**config.mk**
```make
export PLATFORM = ihp-sg13g2
export DESIGN_NAME = fifo_mem
export DESIGN_NICKNAME = d
export VERILOG_FILES = /design/src/rtl/fifo_mem_pkg.sv /design/src/rtl/fifo_mem_ram.sv /design/src/rtl/fifo_mem.sv
export SDC_FILE = /design/constraint.sdc
export NUM_CORES = 1
export LEC_CHECK = 0
export CAP_MARGIN = 5
export CORE_MARGIN = 20
export CORE_UTILIZATION = 38
export DETAILED_ROUTE_END_ITERATION = 8
export DONT_BUFFER_PORTS = 1
export GPL_TIMING_DRIVEN = 0
export RECOVER_POWER = 50
export SETUP_SLACK_MARGIN = 0.15
export SLEW_MARGIN = 40
export SYNTH_ARGS = -nofsm -noshare
export SYNTH_HDL_FRONTEND = slang
export SYNTH_SLANG_ARGS = --single-unit
```
**constraint.sdc**
```tcl
create_clock -name w_clk -period 1.6 [get_ports w_clk]
set_input_delay 0.4 -clock w_clk [delete_from_list [all_inputs] [get_ports w_clk]]
set_output_delay 0.4 -clock w_clk [all_outputs]
set_load 0.01 [all_outputs]
```
**src/rtl/fifo_mem_pkg.sv**
```systemverilog
// fifo_mem_pkg: default geometry and depth derivation shared by the FIFO files
package fifo_mem_pkg;
   localparam int DEF_DATA_WIDTH = 32;
   localparam int DEF_ADDR_WIDTH = 3;
   function automatic int fifo_depth(input int aw);
      return 1 << aw;
   endfunction
   localparam int DEF_DEPTH = fifo_depth(DEF_ADDR_WIDTH);
endpackage

```
**src/rtl/fifo_mem_ram.sv**
```systemverilog
// fifo_mem_ram: storage array with a synchronous write port and a registered read port
module fifo_mem_ram
   import fifo_mem_pkg::*;
#(
   parameter int DATA_WIDTH = DEF_DATA_WIDTH,
   parameter int ADDR_WIDTH = DEF_ADDR_WIDTH
) (
   input  logic                  w_clk,
   input  logic                  wrst,
   input  logic                  we,
   input  logic [ADDR_WIDTH-1:0] waddr,
   input  logic [DATA_WIDTH-1:0] wdata,
   input  logic                  re,
   input  logic [ADDR_WIDTH-1:0] raddr,
   output logic [DATA_WIDTH-1:0] rdata
);
   localparam int DEPTH = fifo_depth(ADDR_WIDTH);
   logic [DATA_WIDTH-1:0] mem [0:DEPTH-1];
   // array has no reset so it can map onto plain RAM; only the read register clears
   always_ff @(posedge w_clk)
      if (we) mem[waddr] <= wdata;
   always_ff @(posedge w_clk or posedge wrst)
      if (wrst) rdata <= '0;
      else if (re) rdata <= mem[raddr];
endmodule

```
**src/rtl/fifo_mem.sv**
```systemverilog
// fifo_mem: synchronous FIFO with wrap-bit pointers, full/empty flags and occupancy count
module fifo_mem
   import fifo_mem_pkg::*;
#(
   parameter int DATA_WIDTH = DEF_DATA_WIDTH,
   parameter int ADDR_WIDTH = DEF_ADDR_WIDTH
) (
   input  logic                  w_clk,
   input  logic                  wrst,
   input  logic                  w_en,
   input  logic                  r_en,
   input  logic [DATA_WIDTH-1:0] data_in,
   output logic [DATA_WIDTH-1:0] data_out,
   output logic [ADDR_WIDTH:0]   wptr,
   output logic [ADDR_WIDTH:0]   rptr,
   output logic                  fifo_full,
   output logic                  fifo_empty,
   output logic [ADDR_WIDTH:0]   count
);
   logic wr_ok, rd_ok;
   // acceptance uses pre-edge flags, so a full FIFO still pops and an empty one still pushes
   assign wr_ok      = w_en && !fifo_full;
   assign rd_ok      = r_en && !fifo_empty;
   assign fifo_empty = wptr == rptr;
   assign fifo_full  = wptr[ADDR_WIDTH-1:0] == rptr[ADDR_WIDTH-1:0] && wptr[ADDR_WIDTH] != rptr[ADDR_WIDTH];
   assign count      = wptr - rptr;
   always_ff @(posedge w_clk or posedge wrst)
      if (wrst) begin
         wptr <= '0;
         rptr <= '0;
      end else begin
         if (wr_ok) wptr <= wptr + 1'b1;
         if (rd_ok) rptr <= rptr + 1'b1;
      end
   fifo_mem_ram #(.DATA_WIDTH(DATA_WIDTH), .ADDR_WIDTH(ADDR_WIDTH)) u_ram (
      .w_clk (w_clk),
      .wrst  (wrst),
      .we    (wr_ok),
      .waddr (wptr[ADDR_WIDTH-1:0]),
      .wdata (data_in),
      .re    (rd_ok),
      .raddr (rptr[ADDR_WIDTH-1:0]),
      .rdata (data_out)
   );
endmodule

```
==> results of run 1 <==
## worst paths after layout
check | end | cells after the start
worst max-delay path | count[0] | 11
min in group asynchronous | wptr[3]$_DFFE_PP0P_ | 1
worst min-delay path | u_ram.rdata[28]$_DFFE_PP0P_ | 2
worst max register to register | u_ram.mem[0][2]$_DFFE_PP_ | 14
max in group asynchronous | rptr[2]$_DFFE_PP0P_ | 4
worst min register to register | u_ram.rdata[28]$_DFFE_PP0P_ | 2
## metal layers
layer	wire length (microns)	global-route usage (%)	up-vias
Metal1	-	-	4195
Metal2	28900	19.8	3943
Metal3	22100	12.0	132
Metal4	1210	0.111	0
Metal5	0	0	-
## synth_stat cells (all sizes together)
cell / count
and4: 1
mux4: 64
nand4: 1
xor2: 5
nor3: 2
inv: 7
buf: 96
or4: 2
mux2: 256
a21oi: 33
nand2b: 3
xnor2: 10
o21ai: 34
nor2b: 34
or2: 1
tiehi: 1
nor4: 4
nand3: 1
or3: 1
dfrbpq: 296
nor2: 3
nand2: 37
## layout make-up
class                   count  area [sq um]
fillers                  3101         29900
plain buffers              96          1980
clock buffers              49          2030
flip-flops and latches    296         14500
tie cells                 256          1860
inverters                   7          41.7
repair buffers            153          3840
multi-input cells         492          8820
## layout by cell type (no fill, tap or decap), types with 24 or more instances in the layout
cell | netlist | layout
dfrbpq_1 | 296 | 293
mux4_1 | 64 | 64
a21oi_1 | 33 | 31
buf_2 | 23 | 24
nor2b_1 | 34 | 33
o21ai_1 | 34 | 34
mux2_1 | 256 | 256
buf_8 | 15 | 56
buf_1 | 51 | 85
buf_16 | 1 | 122
tiehi | 1 | 256
## report_power, final
group,switching [mW],total (mW),internal (mW)
Sequential,1.49,16.6,15.1
Clock,2.19,6.23,4.03
Combinational,4.20,11.6,7.41
## registers in the layout, indices dropped and copies added, names as in the netlist
| name | cells |
|---|---|
| u_ram.mem | 256 |
| u_ram.rdata | 32 |
| rptr | 4 |
| wptr | 4 |
## per-stage QoR
step           utilization [%]  hold slack [ns]  cells
2_1_floorplan                -            0.287   1147
3_3_place_gp              41.6            0.308   1147
3_5_place_dp              42.3            0.309   1208
4_1_cts                   50.9            0.287   1321
5_1_grt                   52.5            0.301   1349
6_report                  52.5            0.311   1349
## repair_timing
action | in CTS | in global routing
setup buffers | 64 | 28
cloned | 0 | 0
gates resized for setup | 257 | 92
pin swaps | 16 | 26
endpoints found under the setup margin | 302 | 301
## kinds of logic (layout without fill, tap and decap cells)
| family | Yosys count | count (layout) | synth area share (%) |
|---|---|---|---|
| AO/OA/AOI/OAI | 67 | 67 | 2.50 |
| XOR/XNOR | 15 | 15 | 0.895 |
| other | 1 | 256 | 0.0298 |
| multiplexers | 320 | 320 | 29.1 |
| buffers and inverters | 103 | 305 | 4.53 |
| flip-flops | 296 | 296 | 59.6 |
| AND/OR/NAND/NOR | 90 | 90 | 3.35 |
## critical path, stage by stage (launching register included)
cell	delay (ns)
dfrbpq_2	0.20
buf_8	0.08
buf_16	0.07
xnor2_1	0.09
buf_1	0.09
buf_1	0.07
buf_1	0.07
buf_1	0.07
buf_1	0.08
buf_1	0.08
buf_2	0.08
inv_2	0.03
==> summary.txt, run 1 <==
Die
  • Tapcell count: 0
  • I/O pin count: 82
  • Core area: 63000 sq um
  • Die height: 293 microns
  • Die area: 85900 sq um
  • Starting Density: 38.6%
  • Num rows: 66
  • Die Wd: 293 microns

Clock tree
  • Clock buffer depth: 3
  • Clk slew on worst S/H paths: 0.03 ns
  • H-tree level count: 3
  • Root Driver: buf_8
  • Sink Count: 296
  • Clock Latency Late Sink: 0.31 ns
  • Cts hold-fix bufs: 0
  • TritonCTS clock tree: done
  • Num CTS Buffers: 46

Pwr
  • Final Power: 34.4 mW
  • Max IR drop VDD: 0.0345 V
  • Power Density: 1040 nW/um^2
  • Lkg Pwr: 2220 nW

Worst setup path
  • Worst Path Arrival: 1.32 ns
  • Setup Crit Path Kind: reg2out
  • Largest fanout on the critical path: 2
  • Worst Setup SP: wptr[0]$_DFFE_PP0P_
  • CP endpoint kind: output pin
  • Critical Path RT: 1.20 ns
  • Reg2reg start: wptr[0]$_DFFE_PP0P_
  • Worst setup SP type: flop
  • Reg2reg setup slack: -0.12 ns

STA
  • PnR worst setup slack: -0.115 ns
  • Worst Clk Skew: 0.0133 ns
  • Worst Max-Slew Pin Slew: 0.331 ns
  • Max-fanout violation count: 0
  • Slew Viols, Final: 0
  • Max Freq: 583 MHz
  • Final TNS setup: -4.81 ns
  • Fin crit period: 1.72 ns
  • Final Hold Viols: 0
  • Setup-failing EPs final: 107
  • Relative slew slack: 86.8%
  • Fin crit share: 107%
  • RSZ-0062 raised after global routing: yes

Logic synthesis
  • Sequential fraction of the synthesis area: 59.6%
  • Synth cell types: 26
  • Synth top area share: 59.6%
  • Yosys top cell by area: dfrbpq_1
  • FF+latch count, synth: 296
  • Ys Warns: 1
  • Synth Area per Inst: 27.3 sq um
  • Mapped cell area: 24300 sq um
  • Cells after Synth: 892
  • Top cells by area, synth: dfrbpq_1 60%, mux2_1 19%, mux4_1 10%

Global route
  • Largest net degree at the start of global routing: 9
  • Grt total ovfl: 0
  • Initial antenna violation count: 0
  • Vias in the first global route: 8949
  • GRT Total Usage: 7.78%
  • Global-route wire length before repair: 74.5 mm

Route
  • WL/cell: 38.7 microns
  • WL final: 52.3 mm
  • Post-route DRC: 0
  • Number of vias per cell: 6.13
  • DR vias: 8270
  • DR pass1 iterations: 4
  • Initial DRC Count: 448
  • Antenna Nets Post-Route: 0

Run status
  • Violated checks: setup timing
  • Status: finished, violations left

Min path
  • Hold Crit Start: u_ram.rdata[28]$_DFFE_PP0P_
  • Worst hold path type: reg2reg

Place
  • Area after DPL: 26600 sq um
  • I/O Buffers: 0
  • DP HPWL: 36.2 mm
  • RePlAce Congestion: 0.475
  • Worst slack, placed: -0.969 ns

Layout
  • Diodes inserted: 0
  • Fin area: 33100 sq um
  • Syn-to-layout area delta: 35.9%
  • Share of cells above drive strength 1: 18.2%
  • # nets final: 1384

Run
  • Max Cap Violations: 0
Power figures use the tool's default switching activity.
==> run 2: changes to the inputs <==
--- a/config.mk
+++ b/config.mk
@@ -5,6 +5,7 @@
 export SDC_FILE = /design/constraint.sdc
 export NUM_CORES = 1
 export LEC_CHECK = 0
+export ABC_AREA = 1
 export CAP_MARGIN = 5
 export CORE_MARGIN = 20
 export CORE_UTILIZATION = 38
@@ -12,6 +13,7 @@
 export DONT_BUFFER_PORTS = 1
 export GPL_TIMING_DRIVEN = 0
 export RECOVER_POWER = 50
+export REMOVE_ABC_BUFFERS = 1
 export SETUP_SLACK_MARGIN = 0.15
 export SLEW_MARGIN = 40
 export SYNTH_ARGS = -nofsm -noshare
==> summary.txt, run 2 <==
Run status
  • Status: finished, violations left
  • Violated checks: setup timing

Layout
  • # nets final: 2009
  • Most frequent cells in the layout: 331 x nand2_1, 293 x dfrbpq_1, 256 x tiehi
  • Diodes inserted: 0
  • Share of cells above drive strength 1: 15.1%
  • Reg with most FFs: u_ram.mem
  • Largest registers: u_ram.mem (256), u_ram.rdata (32)
  • Post-Layout Cell Count: 1974
  • Final core utilization: 50.6%
  • Commonest non-fill, non-tap cell in the layout: nand2_1
  • Syn-to-layout area delta: 29.8%
  • Largest register FFs: 256

STA
  • Max-fanout violation count: 0
  • Max Freq: 521 MHz
  • Worst Max-Slew Pin Slew: 0.381 ns
  • Slew Viols, Final: 0
  • Fin crit share: 120%
  • Fin crit period: 1.92 ns
  • Setup-failing EPs final: 268
  • Worst Clk Skew: 0.0108 ns
  • Relative slew slack: 84.8%
  • PnR worst setup slack: -0.321 ns
  • Final Hold Viols: 0
  • Hold Slack: 0.194 ns
  • RSZ-0062 raised after global routing: yes

Worst setup path
  • CP cell instances: buf_8, buf_4, xor2_1, buf_2, nor2_2, a21oi_2, nor2b_2, a21oi_2, xnor2_1
  • Worst-case reg-to-reg path depth: 16
  • Reg2reg start: rptr[0]$_DFFE_PP0P_
  • Worst Setup SP: wptr[1]$_DFFE_PP0P_
  • Worst path depth: 9
  • CP Buf/Inv Count: 3
  • Most common cell on crit path: a21oi_2
  • CP endpoint kind: output pin
  • Critical Path RT: 1.20 ns
  • Critical Path End: count[3]
  • Reg2reg end: u_ram.mem[0][28]$_DFFE_PP_
  • Largest fanout on the critical path: 8
  • Worst setup SP type: flop
  • Family with the most delay on the worst path: XOR/XNOR gates
  • Crit path largest cell delay: 0.26 ns
  • Worst Path Arrival: 1.52 ns
  • Setup Crit Path Kind: reg2out
  • Reg2reg setup slack: -0.22 ns
  • Crit-path slowest cell: xnor2_1

Place
  • DP HPWL: 47.9 mm
  • I/O Buffers: 0
  • Worst slack, placed: -1.76 ns
  • Dpl cells: 1855
  • RePlAce Congestion: 0.483

Die
  • Num rows: 67
  • I/O pin count: 82
  • Starting Density: 39.0%
  • Die Wd: 300 microns
  • Die area: 89700 sq um
  • Core area: 65600 sq um
  • Die height: 300 microns
  • Tapcell count: 0

Min path
  • Worst hold path type: in2reg
  • Hold Crit Start: data_in[20]

Logic synthesis
  • Synth Area per Inst: 16.7 sq um
  • Top post-synthesis cells by count: 380 x nand2_1, 296 x dfrbpq_1, 241 x o21ai_1
  • Synth top area share: 56.7%
  • Ys Warns: 1
  • Synth cell types: 26
  • Yosys top cell by area: dfrbpq_1
  • Sequential fraction of the synthesis area: 56.7%
  • Top cells by area, synth: dfrbpq_1 57%, nand2_1 11%, o21ai_1 8.5%
  • Mapped cell area: 25600 sq um
  • Cells after Synth: 1534
  • Most numerous cell in the Yosys netlist: nand2_1
  • FF+latch count, synth: 296
  • Leading register cell type out of synthesis: dfrbpq_1

Route
  • DR vias: 12579
  • Number of vias per cell: 6.37
  • Post-route DRC: 0
  • Antenna Nets Post-Route: 0
  • Metal2 wire length: 33.4 mm
  • WL/cell: 34.6 microns
  • Initial DRC Count: 947
  • WL final: 68.2 mm
  • DR pass1 iterations: 6
  • Routed wl Metal4: 4.88 mm
  • DR WL Metal3: 29.8 mm

Clock tree
  • Sink Count: 296
  • Clk slew on worst S/H paths: 0.03 ns
  • Num CTS Buffers: 46
  • Clock Latency Late Sink: 0.32 ns
  • Root Driver: buf_8
  • Cts hold-fix bufs: 0
  • Clock buffer depth: 3
  • TritonCTS clock tree: done
  • H-tree level count: 3

Global route
  • Global-route wire length before repair: 95.1 mm
  • Vias in the first global route: 11950
  • GRT Total Usage: 9.50%
  • Grt total ovfl: 0
  • Largest net degree at the start of global routing: 9
  • Initial antenna violation count: 0

Run
  • Max Cap Violations: 0

Pwr
  • Power Density: 1030 nW/um^2
  • Final Power: 34.1 mW
  • Lkg Pwr: 2300 nW
  • Max IR drop VDD: 0.0115 V
run 2: logic make-up after synthesis:
group	share of synthesized area, %
flops	56.7
buf+inv	8.17
simple gates	20.6
mux	0.638
compound gates	13.2
xor+xnor	0.681
other cells	0.0284
run 2: per-layer routing:
| metal | share of wire [%] | global-route usage, % |
|---|---|---|
| Metal5 | 0.14 | 0 |
| Metal4 | 7.2 | 0.388 |
| Metal3 | 44 | 15.5 |
| Metal2 | 49 | 22.9 |
run 2: worst min path at each step:
| stage | depth (start not counted) | endpoint | slack [ns] |
|---|---|---|---|
| 3_3_place_gp | 2 | u_ram.mem[2][21]$_DFFE_PP_ | 0.28 |
| 6_report | 2 | u_ram.mem[2][20]$_DFFE_PP_ | 0.19 |
| 2_1_floorplan | 2 | u_ram.mem[2][13]$_DFFE_PP_ | 0.26 |
| 3_5_place_dp | 2 | u_ram.mem[6][4]$_DFFE_PP_ | 0.28 |
| 5_1_grt | 2 | u_ram.mem[2][30]$_DFFE_PP_ | 0.16 |
| 4_1_cts | 2 | u_ram.mem[2][20]$_DFFE_PP_ | 0.17 |
run 2: where the power goes:
| group | switching (mW) | internal [mW] |
|---|---|---|
| Combinational | 6.54 | 5.41 |
| Clock | 2.21 | 4.03 |
| Sequential | 1.27 | 14.6 |
run 2: final cells by class:
type,instances,area (sq um)
fill,3569,32400
inverter,94,537
sequential,296,14500
multi-input combinational,1021,9230
timing repair buffer,258,5060
clock buffer,49,2030
tie,256,1860
run 2: metrics by stage:
stage	setup TNS (ns)	area [sq um]
2_1_floorplan	-482.69	25900
3_3_place_gp	-1346.51	25900
3_5_place_dp	-384.26	27200
4_1_cts	-44.99	31400
5_1_grt	-60.49	33200
6_report	-33.58	33200
run 2: what timing repair did:
action                                  CTS  global route
pin swaps                                11            19
hold endpoints to repair                  0             0
resized for setup                       359           171
setup buffers                            38            32
endpoints found under the setup margin  304           304
==> run 3: changes to the inputs <==
==> constraint.sdc (replaced) <==
create_clock -name w_clk -period 1.6 [get_ports w_clk]
set_input_delay 0.32 -clock w_clk [delete_from_list [all_inputs] [get_ports w_clk]]
set_output_delay 0.32 -clock w_clk [all_outputs]
set_load 0.01 [all_outputs]
==> summary.txt, run 3 (synthesis gave the netlist of run 2 again) <==
Clock tree
  • Root Driver: buf_8
  • Clock Latency Late Sink: 0.32 ns
  • Clock buffer depth: 3
  • H-tree level count: 3
  • TritonCTS clock tree: done
  • Num CTS Buffers: 46
  • Clk slew on worst S/H paths: 0.03 ns
  • Sink Count: 296
  • Cts hold-fix bufs: 0

Route
  • Post-route DRC: 0
  • DR pass1 iterations: 5
  • WL/cell: 36.7 microns
  • Antenna Nets Post-Route: 0
  • DR vias: 13278
  • Number of vias per cell: 6.53
  • Initial DRC Count: 1075
  • WL final: 74.6 mm

STA
  • Fin crit share: 118%
  • PnR worst setup slack: -0.280 ns
  • Hold Slack: 0.119 ns
  • Setup-failing EPs final: 291
  • Final Hold Viols: 0
  • Relative slew slack: 83.7%
  • Fin crit period: 1.88 ns
  • RSZ-0062 raised after global routing: yes
  • Worst Max-Slew Pin Slew: 0.410 ns
  • Max-fanout violation count: 0
  • Worst Clk Skew: 0.0136 ns
  • Slew Viols, Final: 0
  • Max Freq: 532 MHz

Die
  • Die Wd: 300 microns
  • Num rows: 67
  • I/O pin count: 82
  • Die area: 89700 sq um
  • Die height: 300 microns
  • Starting Density: 39.0%
  • Tapcell count: 0
  • Core area: 65600 sq um

Global route
  • GRT Total Usage: 10.3%
  • Global-route wire length before repair: 104 mm
  • Vias in the first global route: 12684
  • Grt total ovfl: 0
  • Initial antenna violation count: 0
  • Largest net degree at the start of global routing: 9

Layout
  • Most frequent cells in the layout: 292 x dfrbpq_1, 256 x tiehi, 241 x o21ai_1
  • # fillers: 3273
  • Share of cells above drive strength 1: 26.5%
  • Reg with most FFs: u_ram.mem
  • # nets final: 2068
  • Syn-to-layout area delta: 40.5%
  • Commonest non-fill, non-tap cell in the layout: dfrbpq_1
  • Diodes inserted: 0
  • Final core utilization: 54.8%
  • Largest register FFs: 256
  • Largest registers: u_ram.mem (256), u_ram.rdata (32)

Pwr
  • Max IR drop VDD: 0.0223 V
  • Final Power: 37.2 mW
  • Power Density: 1040 nW/um^2
  • Lkg Pwr: 2210 nW

Run status
  • Violated checks: setup timing
  • Status: finished, violations left

Worst setup path
  • Crit path largest cell delay: 0.18 ns
  • Worst Path Arrival: 1.56 ns
  • Setup Crit Path Kind: reg2out
  • CP cell instances: buf_8, buf_16, buf_16, xnor2_1, buf_1, buf_1, buf_2, buf_2, buf_1, buf_1, buf_1, buf_1, buf_2, buf_8, inv_8
  • Reg2reg start: rptr[0]$_DFFE_PP0P_
  • Critical Path RT: 1.28 ns
  • Worst Setup SP: rptr[0]$_DFFE_PP0P_
  • Worst-case reg-to-reg path depth: 16
  • CP endpoint kind: output pin
  • Most common cell on crit path: buf_1
  • Crit-path slowest cell: dfrbpq_1
  • Largest fanout on the critical path: 3
  • Worst setup SP type: flop

Min path
  • Hold Crit Start: data_in[31]
  • Min-Delay Path Depth: 2
  • Worst hold path type: in2reg

Place
  • RePlAce Congestion: 0.483
  • I/O Buffers: 0
  • DP HPWL: 47.9 mm

Run
  • Max Cap Violations: 0
run 3: cell count changes in the layout (fill, tap and decap cells not counted), sizes merged:
cell  delta
buf     +59
run 3: what timing repair did:
action / CTS / global route
gates resized for setup: 678 / 151
pin swaps: 37 / 49
setup endpoints to repair: 303 / 303
setup buffers: 100 / 29
run 3: worst max-delay path: cells and delay by family (launching register included):
kind	cells	cell delay (ns)
buffers and inverters	14	0.96
XOR/XNOR	1	0.09
flip-flops	1	0.18
run 3: cell type report:
type / count / area [sq um] / area share (%)
inverters: 94 / 570 / 1.58
clock buffers: 49 / 2030 / 5.64
repair buffers: 317 / 6900 / 19.2
tie cells: 256 / 1860 / 5.17
multi-input cells: 1021 / 10100 / 28.1
flip-flops and latches: 296 / 14500 / 40.3
run 3: power by group:
part	total (mW)	switching, mW	internal [mW]
Sequential	16.0	1.43	14.6
Clock	6.28	2.24	4.03
Combinational	14.9	7.57	7.34
run 3: routing by layer:
metal | vias to the layer above | global-route usage, % | wire length [microns]
Metal4 | 26 | 1.22 | 7380
Metal3 | 812 | 16.0 | 30700
Metal1 | 6141 | - | -
Metal5 | - | 0 | 292
Metal2 | 6299 | 25.3 | 36200
run 3: final timing paths:
| path | to | slack [ns] |
|---|---|---|
| max in group asynchronous | u_ram.rdata[19]$_DFFE_PP0P_ | 0.30 |
| setup reg to reg | u_ram.mem[0][27]$_DFFE_PP_ | -0.25 |
| hold reg to reg | u_ram.mem[0][17]$_DFFE_PP_ | 0.28 |
| min in group asynchronous | u_ram.rdata[5]$_DFFE_PP0P_ | 0.38 |
| hold / removal | u_ram.mem[2][31]$_DFFE_PP_ | 0.12 |
| setup / recovery | count[0] | -0.28 |
run 3: metrics by stage:
stage	setup TNS (ns)	worst slack, ns	cells	instance area (sq um)
finish	-45.85	-0.280	2033	36000
global route	-66.56	-0.392	2033	36000
CTS	-29.52	-0.252	2004	34700
detailed placement	-383.16	-1.76	1855	27200
global placement	-1342.67	-6.45	1667	25900
floorplan	-482.21	-2.59	1667	25900
